<file path="config.mk">
export PLATFORM = ihp-sg13g2
export DESIGN_NAME = sum_accum
export DESIGN_NICKNAME = d
export VERILOG_FILES = /design/src/rtl/sum_accum.sv
export SDC_FILE = /design/constraint.sdc
export NUM_CORES = 1
export LEC_CHECK = 0
export BUFFER_PORTS_ARGS = -buffer_cell sg13g2_buf_2
export CORE_AREA = 17 17 80 83
export CTS_CLUSTER_SIZE = 5
export DETAILED_ROUTE_END_ITERATION = 10
export DIE_AREA = 0 0 97 100
export PLACE_DENSITY_LB_ADDON = 0.25
export SYNTH_ARGS = -nofsm -noshare
export SYNTH_HDL_FRONTEND = slang
export SYNTH_SLANG_ARGS = --single-unit
</file>
<file path="constraint.sdc">
create_clock -name clk -period 1.78 [get_ports clk]
set_clock_uncertainty 0.2 [all_clocks]
set_input_delay 0 -clock clk [delete_from_list [all_inputs] [get_ports clk]]
set_output_delay 0 -clock clk [all_outputs]
set_load 0.03 [all_outputs]
</file>
<file path="src/rtl/sum_accum.sv">
// Accumulates BEATS adder results ({c_out,sum}) into an ACC_W-bit total and
// hands the total plus a sticky overflow flag downstream over valid/ready.
module sum_accum #(
  parameter int IN_W  = 5,
  parameter int ACC_W = 8,
  parameter int BEATS = 4
) (
  input  logic             clk,
  input  logic             rst,
  input  logic             in_valid,
  output logic             in_ready,
  input  logic [IN_W-1:0]  in_data,
  output logic             out_valid,
  input  logic             out_ready,
  output logic [ACC_W-1:0] out_acc,
  output logic             out_ovf
);

  localparam int SUM_W = ACC_W + 1;
  localparam int CNT_W = $clog2(BEATS) + 1;
  localparam logic [CNT_W-1:0] LAST_CNT = CNT_W'(BEATS - 1);

  localparam logic [0:0] ACCUM = 1'b0;
  localparam logic [0:0] DONE  = 1'b1;

  logic [0:0]       state;
  logic [ACC_W-1:0] acc;
  logic [CNT_W-1:0] cnt;
  logic             ovf;
  logic [SUM_W-1:0] sum;
  logic             accept;
  logic             consume;

  // One extra bit above the accumulator captures the carry-out used for ovf.
  function automatic logic [SUM_W-1:0] acc_add(input logic [ACC_W-1:0] a,
                                               input logic [IN_W-1:0]  d);
    return {1'b0, a} + SUM_W'(d);
  endfunction

  assign sum     = acc_add(acc, in_data);
  assign accept  = in_valid && (state == ACCUM);
  assign consume = out_ready && (state == DONE);

  assign in_ready  = (state == ACCUM);
  assign out_valid = (state == DONE);
  assign out_acc   = acc;
  assign out_ovf   = ovf;

  always_ff @(posedge clk) begin
    if (rst) begin
      state <= ACCUM;
      acc   <= '0;
      cnt   <= '0;
      ovf   <= 1'b0;
    end else if (accept) begin
      acc <= sum[ACC_W-1:0];
      cnt <= cnt + 1'b1;
      if (sum[ACC_W]) ovf <= 1'b1;
      if (cnt == LAST_CNT) state <= DONE;
    end else if (consume) begin
      state <= ACCUM;
      acc   <= '0;
      cnt   <= '0;
      ovf   <= 1'b0;
    end
  end

endmodule

</file>
# Word-level counts from Yosys, hierarchy flattened
# Cells that the tools add are included.
totals:
  elab_cells: 24
  n_memories: 0
  mem_bits_ro: 0
  latchBits: 0
  out_inout_bits: 11
  ram_bits: 0
  input_bits: 9
  register_bits: 13
classes:
  n_mux: 9
  bitwise_logic: 1
  n_div: 0
  n_shift: 0
  order_cmp: 0
  multipliers: 0
  n_eq_ne: 3
  n_reduce_logical: 5
  addsub: 2
op_table:
  columns: ["cell", "n"]
  rows:
  - ["two-way mux 8 bit", 2]
  - ["adder 8 x 5 -> 9 bit", 1]
  - ["two-way mux 3 bit", 2]
  - ["two-way mux 1 bit", 5]
  - ["AND reduction 2 bit", 2]
  - ["adder 3 x 1 -> 3 bit, second input constant", 1]
  - ["== test 3 x 2 -> 1 bit, second input constant", 1]
  - ["logical AND 1 bit", 2]
  - ["inequality test 2 x 1 -> 1 bit, second input constant", 1]
  - ["inequality test 2 bit, second input constant", 1]
  - ["nonzero test 2 bit", 1]
  - ["NOT 1 bit", 1]

# Depth between registers and ports, before layout
# Gate-level depths: netlist (run 1).
logic_depth:
  ltp_word: 4
  ltp_mapped: 7
  ltp_nobuf: 5

# Worst setup path after synthesis (run 1)
# OpenSTA, ideal clock, no wires.
synth_timing:
  path_kind: "flip-flop to flip-flop"
  from: "reg acc[0] (netlist: out_acc[0])"
  to: "reg acc[3] (netlist: out_acc[3])"
  setup_slack_ps: 539
  required_time_ps: 1457
  setup_time_ps: 123
  stages_incl_launch_ff: 6
  arrival_time_ps: 918
  path_buffers: 0
  path_cell_list: "dfrbpq_1 -> nand3_1 -> a21o_1 -> a21oi_2 -> mux2_1 -> a21oi_1"
synth_between:
  elab_chain_cells: 2
synth_rtl:
  columns: ["item", "line", "rtl"]
  rows:
  - ["start: declaration", "27", "logic [ACC_W-1:0] acc;"]
  - ["start signal: assignment", "56", "acc <= sum[ACC_W-1:0];"]
  - ["adder 8 x 5 -> 9 bit", "37", "return {1'b0, a} + SUM_W'(d);"]
  - ["two-way mux 8 bit", "55", "end else if (accept) begin"]
# No other way between the ends.
# A chain may end at the register's enable or synchronous reset.

# Worst setup path after layout (run 1)
layout_timing:
  from: "reg acc[0] (netlist: out_acc[0])"
  to: "reg ovf (netlist: out_ovf)"
layout_between:
  elab_chain_cells: 3
layout_rtl:
  columns: ["item", "line", "rtl"]
  rows:
  - ["adder 8 x 5 -> 9 bit", "37", null]
  - ["inequality test 2 bit (no source line)", null, null]
  - ["AND reduction 2 bit (no source line)", null, null]
  - ["end signal: assignment", "54", "ovf <= 1'b0;"]
  - ["end signal: assignment", "58", "if (sum[ACC_W]) ovf <= 1'b1;"]
  - ["end signal: assignment", "64", "ovf <= 1'b0;"]
  - ["end: declaration", "29", "logic ovf;"]
# No other way between the ends.

==> impl_metrics.py, run 1 <==
metrics = {
    "placed_design": {
        "io_buffers": 19,
        "hpwl_mm": 2.70,
        "gp_congestion": 0.460,
    },
    "power_and_ir_drop": {
        "p_leak_nw": 103,
        "pwr_density_cell_nw_per_um2": 288,
        "ir_drop_mv": 2.61,
    },
    "global_routing": {
        "grtUsageTotal_pct": 5.76,
        "grt_pass1_wl_mm": 6.16,
        "grt_max_degree": 9,
        "grt_pass1_vias": 1075,
        "grt_overflow": 0,
        "antenna_found_initial": 0,
    },
    "floorplanning": {
        "taps": 0,
        "core-area_um2": 3770,
        "dieWidth_um": 97,
        "start_util_pct": 48.1,
        "die-area_um2": 9700,
        "fp-row-count": 16,
        "die_h_um": 100,
        "io_pins": 20,
    },
    "sta": {
        "fmax_ghz": 0.617,
        "rsz0062_at_grt": "false",
        "post-route-min-period_ps": 1620,
        "worst_pin_slew_ps": 204,
        "relSlewSlack_pct": 91.9,
        "report.final.setup_viol": 0,
        "tns_ps": 0,
        "final-max-slew-violation-count": 0,
        "fanout_violations": 0,
        "timing.final.crit_share_pct": 91.0,
        "final_hold_viol_count": 0,
    },
    "detailed_routing": {
        "drc": 0,
        "wl_mm": 3.58,
        "postRouteAntennaNets": 0,
        "wl_per_cell_um": 20.0,
        "avgViaCountPerCell": 6.03,
        "drt_first_iter_violations": 107,
        "vias": 1079,
        "first_pass_iters": 4,
    },
    "critical_path": {
        "r2r_cells": 6,
        "critPathKind": "reg -> reg",
        "critPathLaunch": "out_acc[0]",
        "endpoint_kind": "register",
        "critPathLaunchType": "register",
        "path_max_fanout": 6,
        "worstPathArrival_ps": 1490,
        "worstReg2RegStart": "out_acc[0]",
        "reg2reg_to": "out_ovf",
        "critPathRequiredTime_ps": 1650,
        "r2r_slack_ps": 160,
    },
    "job": {
        "max-cap-violations": 0,
    },
    "cells_and_area": {
        "syn_to_final_growth_pct": 23.4,
        "layout-drive-gt1-share_pct": 15.6,
        "diodes": 0,
        "nets": 189,
        "multi_input_area_um2": 1030,
        "seq_area_um2": 637,
        "num-fill-cells": 220,
        "fin_util_pct": 59.4,
    },
    "clock_tree": {
        "root_buffer": "buf_2",
        "clock_latency_ps": 180,
        "clkTransAtPathRegs_ps": 90,
        "post_cts_resized": 0,
        "cts_tree": "done",
        "numCtsBuffers": 3,
        "cts_max_level": 1,
        "ctsLongestPathBuffers": 2,
        "clock-sinks": 13,
        "ctsHoldBuffers": 10,
        "cts_setup_buffers": 0,
    },
    "synth": {
        "ys_seq_area_share_pct": 35.1,
        "ys_top_cells_by_area": "dfrbpq_1 (35%), a21oi_1 (7.0%), nand3b_1 (6.3%)",
        "ys_warn_count": 1,
        "yosys.area.top_type": "dfrbpq_1",
        "synth.cell_area_um2": 1820,
        "ys_types": 30,
        "synth_cells": 132,
        "yosys.area.top_type_share_pct": 35.1,
        "synth.avg_cell_area_um2": 13.8,
        "synth-seq-cells": 13,
    },
    "min_path": {
        "min_to": "cnt[2]",
        "hp-class": "reg -> reg",
        "min_from": "cnt[2]",
        "whs_path_depth": 2,
    },
    "status": {
        "status": "complete, no violations",
    },
}
worst max-delay path, cell delays in order (launching register included):
cell           delay, ps
dfrbpq_1             260
nand3_1              150
a21o_1               190
a21oi_2              120
o21ai_1               80
a221oi_1             120
dlygate4sd3_1        390
cells in the mapped netlist:
library cell / instances
a21o_1: 2
inv_1: 10
or4_2: 1
or3_1: 2
nand2_1: 13
a22oi_1: 1
nand2b_1: 3
nor3_1: 7
nand4_1: 1
a21oi_1: 14
nand3b_1: 9
nor2b_1: 2
nand3_1: 5
o21ai_1: 8
xor2_1: 3
a21oi_2: 3
inv_2: 1
xnor2_1: 1
a221oi_1: 3
buf_4: 4
or2_1: 1
nor2_1: 10
mux2_1: 1
buf_8: 1
nand2_2: 1
and2_1: 3
nor4_1: 6
tiehi: 1
or4_1: 2
dfrbpq_1: 13
where the power goes:
| group | internal, mW | switching [mW] | total, mW |
|---|---|---|---|
| Clock | 0.0359 | 0.0684 | 0.104 |
| Sequential | 0.411 | 0.0131 | 0.424 |
| Combinational | 0.0522 | 0.0662 | 0.118 |
| Total | 0.499 | 0.148 | 0.646 |
placed cells by master, fill, tap and decap left out, types with 3 or more instances in the layout:
| master | count |
|---|---|
| dfrbpq_1 | 13 |
| nand3b_1 | 9 |
| tiehi | 13 |
| dlygate4sd3_1 | 10 |
| nor3_1 | 7 |
| a221oi_1 | 3 |
| nor2_1 | 10 |
| nand2_1 | 13 |
| inv_1 | 11 |
| nand2b_1 | 3 |
| o21ai_1 | 8 |
| a21oi_1 | 14 |
| buf_1 | 7 |
| buf_2 | 22 |
| nor4_1 | 6 |
| nand3_1 | 5 |
| xor2_1 | 3 |
| a21oi_2 | 3 |
| and2_1 | 3 |
layer usage:
metal	up-vias	GRT usage (%)	routed length [um]
Metal5	-	0	1
Metal4	2	0.533	303
Metal3	52	8.17	1520
Metal2	469	15.6	1760
Metal1	556	-	-
cell type report:
| cell class | count | share of cell area (%) |
|---|---|---|
| clock inverter | 1 | 0.243 |
| inverter | 11 | 2.75 |
| multi-input combinational | 102 | 45.9 |
| sequential | 13 | 28.4 |
| timing repair buffer | 36 | 17.2 |
| tie | 13 | 4.21 |
| clock buffer | 3 | 1.21 |
sequential cells by signal, indices dropped and copies added, names as in the netlist:
name	flops
out_valid	1
out_acc	8
out_ovf	1
cnt	3
worst max path at each step:
stage / endpoint / slack (ps) / depth (start not counted)
global placement: out_acc[5] / 520 / 7
detailed placement: out_acc[5] / 500 / 7
finish: out_ovf / 160 / 6
floorplan: out_acc[3] / 540 / 5
global route: out_ovf / 60 / 6
CTS: out_ovf / 170 / 6
per-stage QoR:
stage	area, um^2	std cells	hold slack, ps	worst slack [ps]	total power, mW
3_3_place_gp	2040	165	-4.48	523	0.535
5_1_grt	2240	179	163	60.8	0.678
2_1_floorplan	1900	144	-114	539	0.506
6_report	2240	179	124	160	0.646
3_5_place_dp	2040	165	-4.13	497	0.539
4_1_cts	2240	179	133	174	0.651
cells by family after synthesis:
group | Yosys count | share of synthesized area [%]
and+or+nand+nor | 66 | 34.7
AOI/OAI and AO/OA | 31 | 17.8
buffers and inverters | 16 | 7.89
DFF | 13 | 35.1
xor gates and xnor gates | 4 | 3.20
muxes | 1 | 0.999
other | 1 | 0.400
Note: power is estimated with default switching activity, not from simulation.
==> inputs of run 2 (changes only) <==
--- a/config.mk
+++ b/config.mk
@@ -5,11 +5,11 @@
 export SDC_FILE = /design/constraint.sdc
 export NUM_CORES = 1
 export LEC_CHECK = 0
-export BUFFER_PORTS_ARGS = -buffer_cell sg13g2_buf_2
-export CORE_AREA = 17 17 80 83
+export CORE_AREA = 22 22 85 88
 export CTS_CLUSTER_SIZE = 5
 export DETAILED_ROUTE_END_ITERATION = 10
-export DIE_AREA = 0 0 97 100
+export DIE_AREA = 0 0 107 110
+export DONT_BUFFER_PORTS = 1
 export PLACE_DENSITY_LB_ADDON = 0.25
 export SYNTH_ARGS = -nofsm -noshare
 export SYNTH_HDL_FRONTEND = slang
==> impl_metrics.py, run 2 (synthesized netlist as in run 1, its figures left out) <==
metrics = {
    "detailed_routing": {
        "wl_per_cell_um": 21.5,
        "dr_wl_metal4_um": 18,
        "first_pass_iters": 4,
        "avgViaCountPerCell": 6.17,
        "drc": 0,
        "drt_first_iter_violations": 49,
        "wl_metal3_mm": 1.46,
        "wl_mm": 3.47,
        "postRouteAntennaNets": 0,
        "vias": 994,
        "wl_metal2_mm": 1.99,
    },
    "clock_tree": {
        "root_buffer": "buf_2",
        "numCtsBuffers": 3,
        "clkTransAtPathRegs_ps": 80,
        "clock-sinks": 13,
        "ctsLongestPathBuffers": 2,
        "cts_setup_buffers": 0,
        "clock_latency_ps": 180,
        "cts_tree": "done",
        "post_cts_resized": 0,
        "ctsHoldBuffers": 10,
        "cts_max_level": 1,
    },
    "min_path": {
        "hp-class": "in -> reg",
    },
    "sta": {
        "post-route-min-period_ps": 1460,
        "tns_ps": 0,
        "whs_ps": 12.5,
        "fmax_ghz": 0.684,
        "report.final.setup_viol": 0,
        "fanout_violations": 0,
        "final-max-slew-violation-count": 0,
        "final_hold_viol_count": 0,
        "worst_pin_slew_ps": 334,
        "relSlewSlack_pct": 86.7,
        "rsz0062_at_grt": "false",
        "timing.final.crit_share_pct": 82.1,
    },
    "cells_and_area": {
        "layout_common_cells": "a21oi_1 (14), nand2_1 (13), dfrbpq_1 (13), tiehi (13), inv_1 (11)",
        "syn_to_final_growth_pct": 14.3,
        "multi_input_area_um2": 1030,
        "diodes": 0,
        "num-fill-cells": 246,
        "seq_area_um2": 637,
        "design_area_um2": 2080,
        "final_common_cell": "a21oi_1",
        "layout-drive-gt1-share_pct": 5.59,
        "largest_reg_flops": 8,
        "nets": 171,
    },
    "placed_design": {
        "place_area_um2": 1850,
        "gp_congestion": 0.485,
        "io_buffers": 0,
        "hpwl_mm": 2.57,
    },
    "global_routing": {
        "grt_overflow": 0,
        "antenna_found_initial": 0,
        "grt_pass1_wl_mm": 5.72,
        "grt_pass1_vias": 974,
        "grtUsageTotal_pct": 4.30,
        "grt_max_degree": 24,
    },
    "power_and_ir_drop": {
        "p_total_mw": 0.635,
        "p_leak_nw": 130,
        "pwr_density_cell_nw_per_um2": 306,
        "internal_power_mw": 0.494,
        "power_frac_seq_pct": 68.8,
        "switching_share_pct": 22.3,
        "power_frac_comb_pct": 15.4,
        "ir_drop_mv": 1.37,
        "power.switching_mw": 0.141,
        "clkPwrFrac_pct": 15.8,
    },
    "floorplanning": {
        "taps": 0,
        "fp-row-count": 17,
        "die-area_um2": 11800,
        "core-area_um2": 4040,
        "start_util_pct": 44.9,
        "dieWidth_um": 107,
        "io_pins": 20,
        "die_h_um": 110,
    },
    "critical_path": {
        "endpoint_kind": "register",
        "path_max_fanout": 7,
        "worstPathArrival_ps": 1320,
        "critPathRequiredTime_ps": 1640,
        "critPathLaunchType": "register",
        "critPathKind": "reg -> reg",
    },
    "job": {
        "max-cap-violations": 0,
    },
    "status": {
        "status": "complete, no violations",
    },
}
run 2: cell count changes in the layout (fill, tap and decap cells not counted), sizes merged:
cell | previous run | this run
buf | 29 | 11
run 2: final cells by class:
class,count,share of cell area [%]
clock buffer,3,1.31
tie,13,4.55
timing repair buffer,18,10.7
multi-input combinational,102,49.6
clock inverter,1,0.262
sequential,13,30.7
inverter,11,2.97
run 2: path summary, 6_finish.rpt:
path	endpoint	from	cells past startpoint	slack (ps)
min	out_acc[2]	in_data[0]	5	10
max	cnt[1]	out_valid	5	320
min reg2reg	cnt[2]	cnt[2]	2	120
max reg2reg	cnt[1]	out_valid	5	320
run 2: layer usage:
layer   up-vias  part of all wire (%)  GRT usage, %
Metal1      524                     -             -
Metal3        8                    42          6.69
Metal4        0                  0.52             0
Metal5        -                     0             0
Metal2      462                    57          10.9
run 2: power by group through the flow:
stage	clock (mW)	sequential (mW)	combinational, mW
after global placement	0	0.447	0.0680
after floorplan	0	0.441	0.0645
after detailed placement	0	0.447	0.0686
after global routing	0.114	0.438	0.109
after CTS	0.107	0.437	0.0947
final	0.101	0.437	0.0975
run 2: critical path, cell delays in order (launching register included):
cell and delay, ps:
dfrbpq_1 270, buf_1 220, nand3b_1 130, o21ai_1 50, dlygate4sd3_1 380, nor2b_1 90
run 2: metrics by stage:
step	util (%)	std cells	setup slack, ps
2_1_floorplan	-	144	539
3_3_place_gp	45.8	143	423
3_5_place_dp	45.8	143	428
4_1_cts	50.7	157	316
5_1_grt	51.4	161	222
6_report	51.4	161	318
==> inputs of run 3 (changes only) <==
==> constraint.sdc (replaced) <==
create_clock -name clk -period 1.2 [get_ports clk]
set_clock_uncertainty 0.2 [all_clocks]
set_input_delay 0 -clock clk [delete_from_list [all_inputs] [get_ports clk]]
set_output_delay 0 -clock clk [all_outputs]
set_load 0.03 [all_outputs]
==> impl_metrics.py, run 3 (synthesized netlist as in run 1, its figures left out) <==
metrics = {
    "cells_and_area": {
        "multi_input_area_um2": 1080,
        "final_common_cell": "buf_1",
        "layout_common_cells": "buf_1 (29), nand2_1 (13), tiehi (13), a21oi_1 (12), inv_1 (10)",
        "layoutNonFillerInstCount": 175,
        "diodes": 0,
        "layout-drive-gt1-share_pct": 16.0,
        "largest_reg_flops": 8,
        "syn_to_final_growth_pct": 18.8,
        "seq_area_um2": 648,
        "num-fill-cells": 255,
        "nets": 185,
    },
    "critical_path": {
        "critPathRequiredTime_ps": 1050,
        "slowest_stage": "dfrbpq_2",
        "worstReg2RegStart": "out_acc[2]",
        "r2r_slack_ps": 5,
        "endpoint_kind": "register",
        "reg2reg_to": "out_acc[7]",
        "crit_buf_inv": 1,
        "path_delay_family": "simple AND/OR/NAND/NOR gates",
        "critPathKind": "reg -> reg",
        "critPathLaunchType": "register",
        "path_max_fanout": 8,
        "worstPathArrival_ps": 1050,
        "cpPeakStageDelay_ps": 250,
        "r2r_cells": 6,
        "path_cells": "nor2_2, or4_1, a21oi_2, buf_1, nor3_1, nand3b_1",
    },
    "detailed_routing": {
        "drt_first_iter_violations": 61,
        "drc": 0,
        "vias": 1032,
        "wl_mm": 3.81,
        "wl_per_cell_um": 21.8,
        "avgViaCountPerCell": 5.90,
        "postRouteAntennaNets": 0,
        "first_pass_iters": 4,
    },
    "job": {
        "max-cap-violations": 0,
    },
    "clock_tree": {
        "clock-sinks": 13,
        "numCtsBuffers": 3,
        "ctsLongestPathBuffers": 2,
        "root_buffer": "buf_2",
        "cts_tree": "done",
        "cts_max_level": 1,
        "clkTransAtPathRegs_ps": 90,
        "clock_latency_ps": 180,
    },
    "global_routing": {
        "busiest_layer": "Metal2",
        "grt_max_degree": 24,
        "antenna_found_initial": 0,
        "use_metal4_pct": 0,
        "grt_pass1_vias": 965,
        "grt_pass1_wl_mm": 5.58,
        "grt_overflow": 0,
        "grtUsageTotal_pct": 4.27,
        "grtUsagemetal2_pct": 10.6,
        "metal3_usage_pct": 6.85,
    },
    "sta": {
        "final_hold_viol_count": 13,
        "fanout_violations": 0,
        "fmax_ghz": 0.837,
        "post-route-min-period_ps": 1190,
        "relSlewSlack_pct": 90.9,
        "whs_ps": -339,
        "worst_pin_slew_ps": 227,
        "final-max-slew-violation-count": 0,
        "rsz0062_at_grt": "true",
        "timing.final.crit_share_pct": 99.6,
        "report.final.setup_viol": 0,
    },
    "power_and_ir_drop": {
        "internal_power_mw": 0.732,
        "power_frac_comb_pct": 16.9,
        "power.switching_mw": 0.206,
        "p_leak_nw": 122,
        "clkPwrFrac_pct": 16.0,
        "switching_share_pct": 21.9,
        "ir_drop_mv": 7.14,
        "p_total_mw": 0.938,
        "power_frac_seq_pct": 67.2,
        "pwr_density_cell_nw_per_um2": 435,
    },
    "floorplanning": {
        "core-area_um2": 4040,
        "start_util_pct": 44.9,
        "die-area_um2": 11800,
        "taps": 0,
        "io_pins": 20,
        "die_h_um": 110,
        "dieWidth_um": 107,
        "fp-row-count": 17,
    },
    "min_path": {
        "min_to": "out_acc[2]",
        "whs_path_depth": 1,
        "min_from": "rst",
        "hp-class": "in -> reg",
    },
    "placed_design": {
        "gp_congestion": 0.487,
        "hpwl_mm": 2.73,
        "placed_cells": 156,
        "io_buffers": 0,
    },
    "status": {
        "violations": "negative hold slack",
        "status": "finished, violations left",
    },
}
-- run 3: cell type report --
cell class / count / share of cell area, %
inverters: 11 / 2.94
clock inverters: 1 / 0.252
clock buffers: 3 / 1.26
repair buffers: 32 / 11.0
flip-flops and latches: 13 / 30.0
tie cells: 13 / 4.37
multi-input cells: 102 / 50.1
-- run 3: stage by stage --
| step | instance area [um^2] | utilization (%) | TNS [ps] | worst slack [ps] |
|---|---|---|---|---|
| floorplan | 1910 | - | 0 | 19.0 |
| detailed placement | 1960 | 48.4 | 0 | 9.96 |
| global route | 2160 | 53.4 | -166 | -77.8 |
| global placement | 1960 | 48.4 | 0 | 48.3 |
| finish | 2160 | 53.4 | 0 | 5.29 |
| CTS | 2050 | 50.7 | -7.05 | -7.05 |
-- run 3: routing by layer --
metal | wire length (um) | up-vias
Metal5 | 0 | -
Metal4 | 140 | 0
Metal3 | 1640 | 32
Metal2 | 2030 | 452
Metal1 | - | 548
-- run 3: worst max path at each step --
stage / slack (ps) / cells after the start / to / from
floorplan: 20 / 5 / out_ovf / out_acc[3]
global placement: 50 / 5 / out_ovf / out_acc[2]
detailed placement: 10 / 5 / out_ovf / out_acc[4]
CTS: -7 / 5 / out_ovf / out_acc[2]
global route: -80 / 5 / out_ovf / out_acc[2]
finish: 5 / 6 / out_acc[7] / out_acc[2]
-- run 3: power groups by stage --
stage / registers (mW) / clock network [mW] / logic, mW
after floorplan: 0.658 / 0 / 0.0957
after global placement: 0.641 / 0 / 0.134
after detailed placement: 0.642 / 0 / 0.137
after CTS: 0.628 / 0.159 / 0.144
after global routing: 0.630 / 0.174 / 0.176
final: 0.630 / 0.150 / 0.158
-- run 3: timing repair --
item / in CTS / in global routing
setup buffers: 7 / 8
gates resized for setup: 4 / 9
hold endpoints to repair: 13 / 13
pin swaps: 5 / 11
endpoints found under the setup margin: 3 / 7
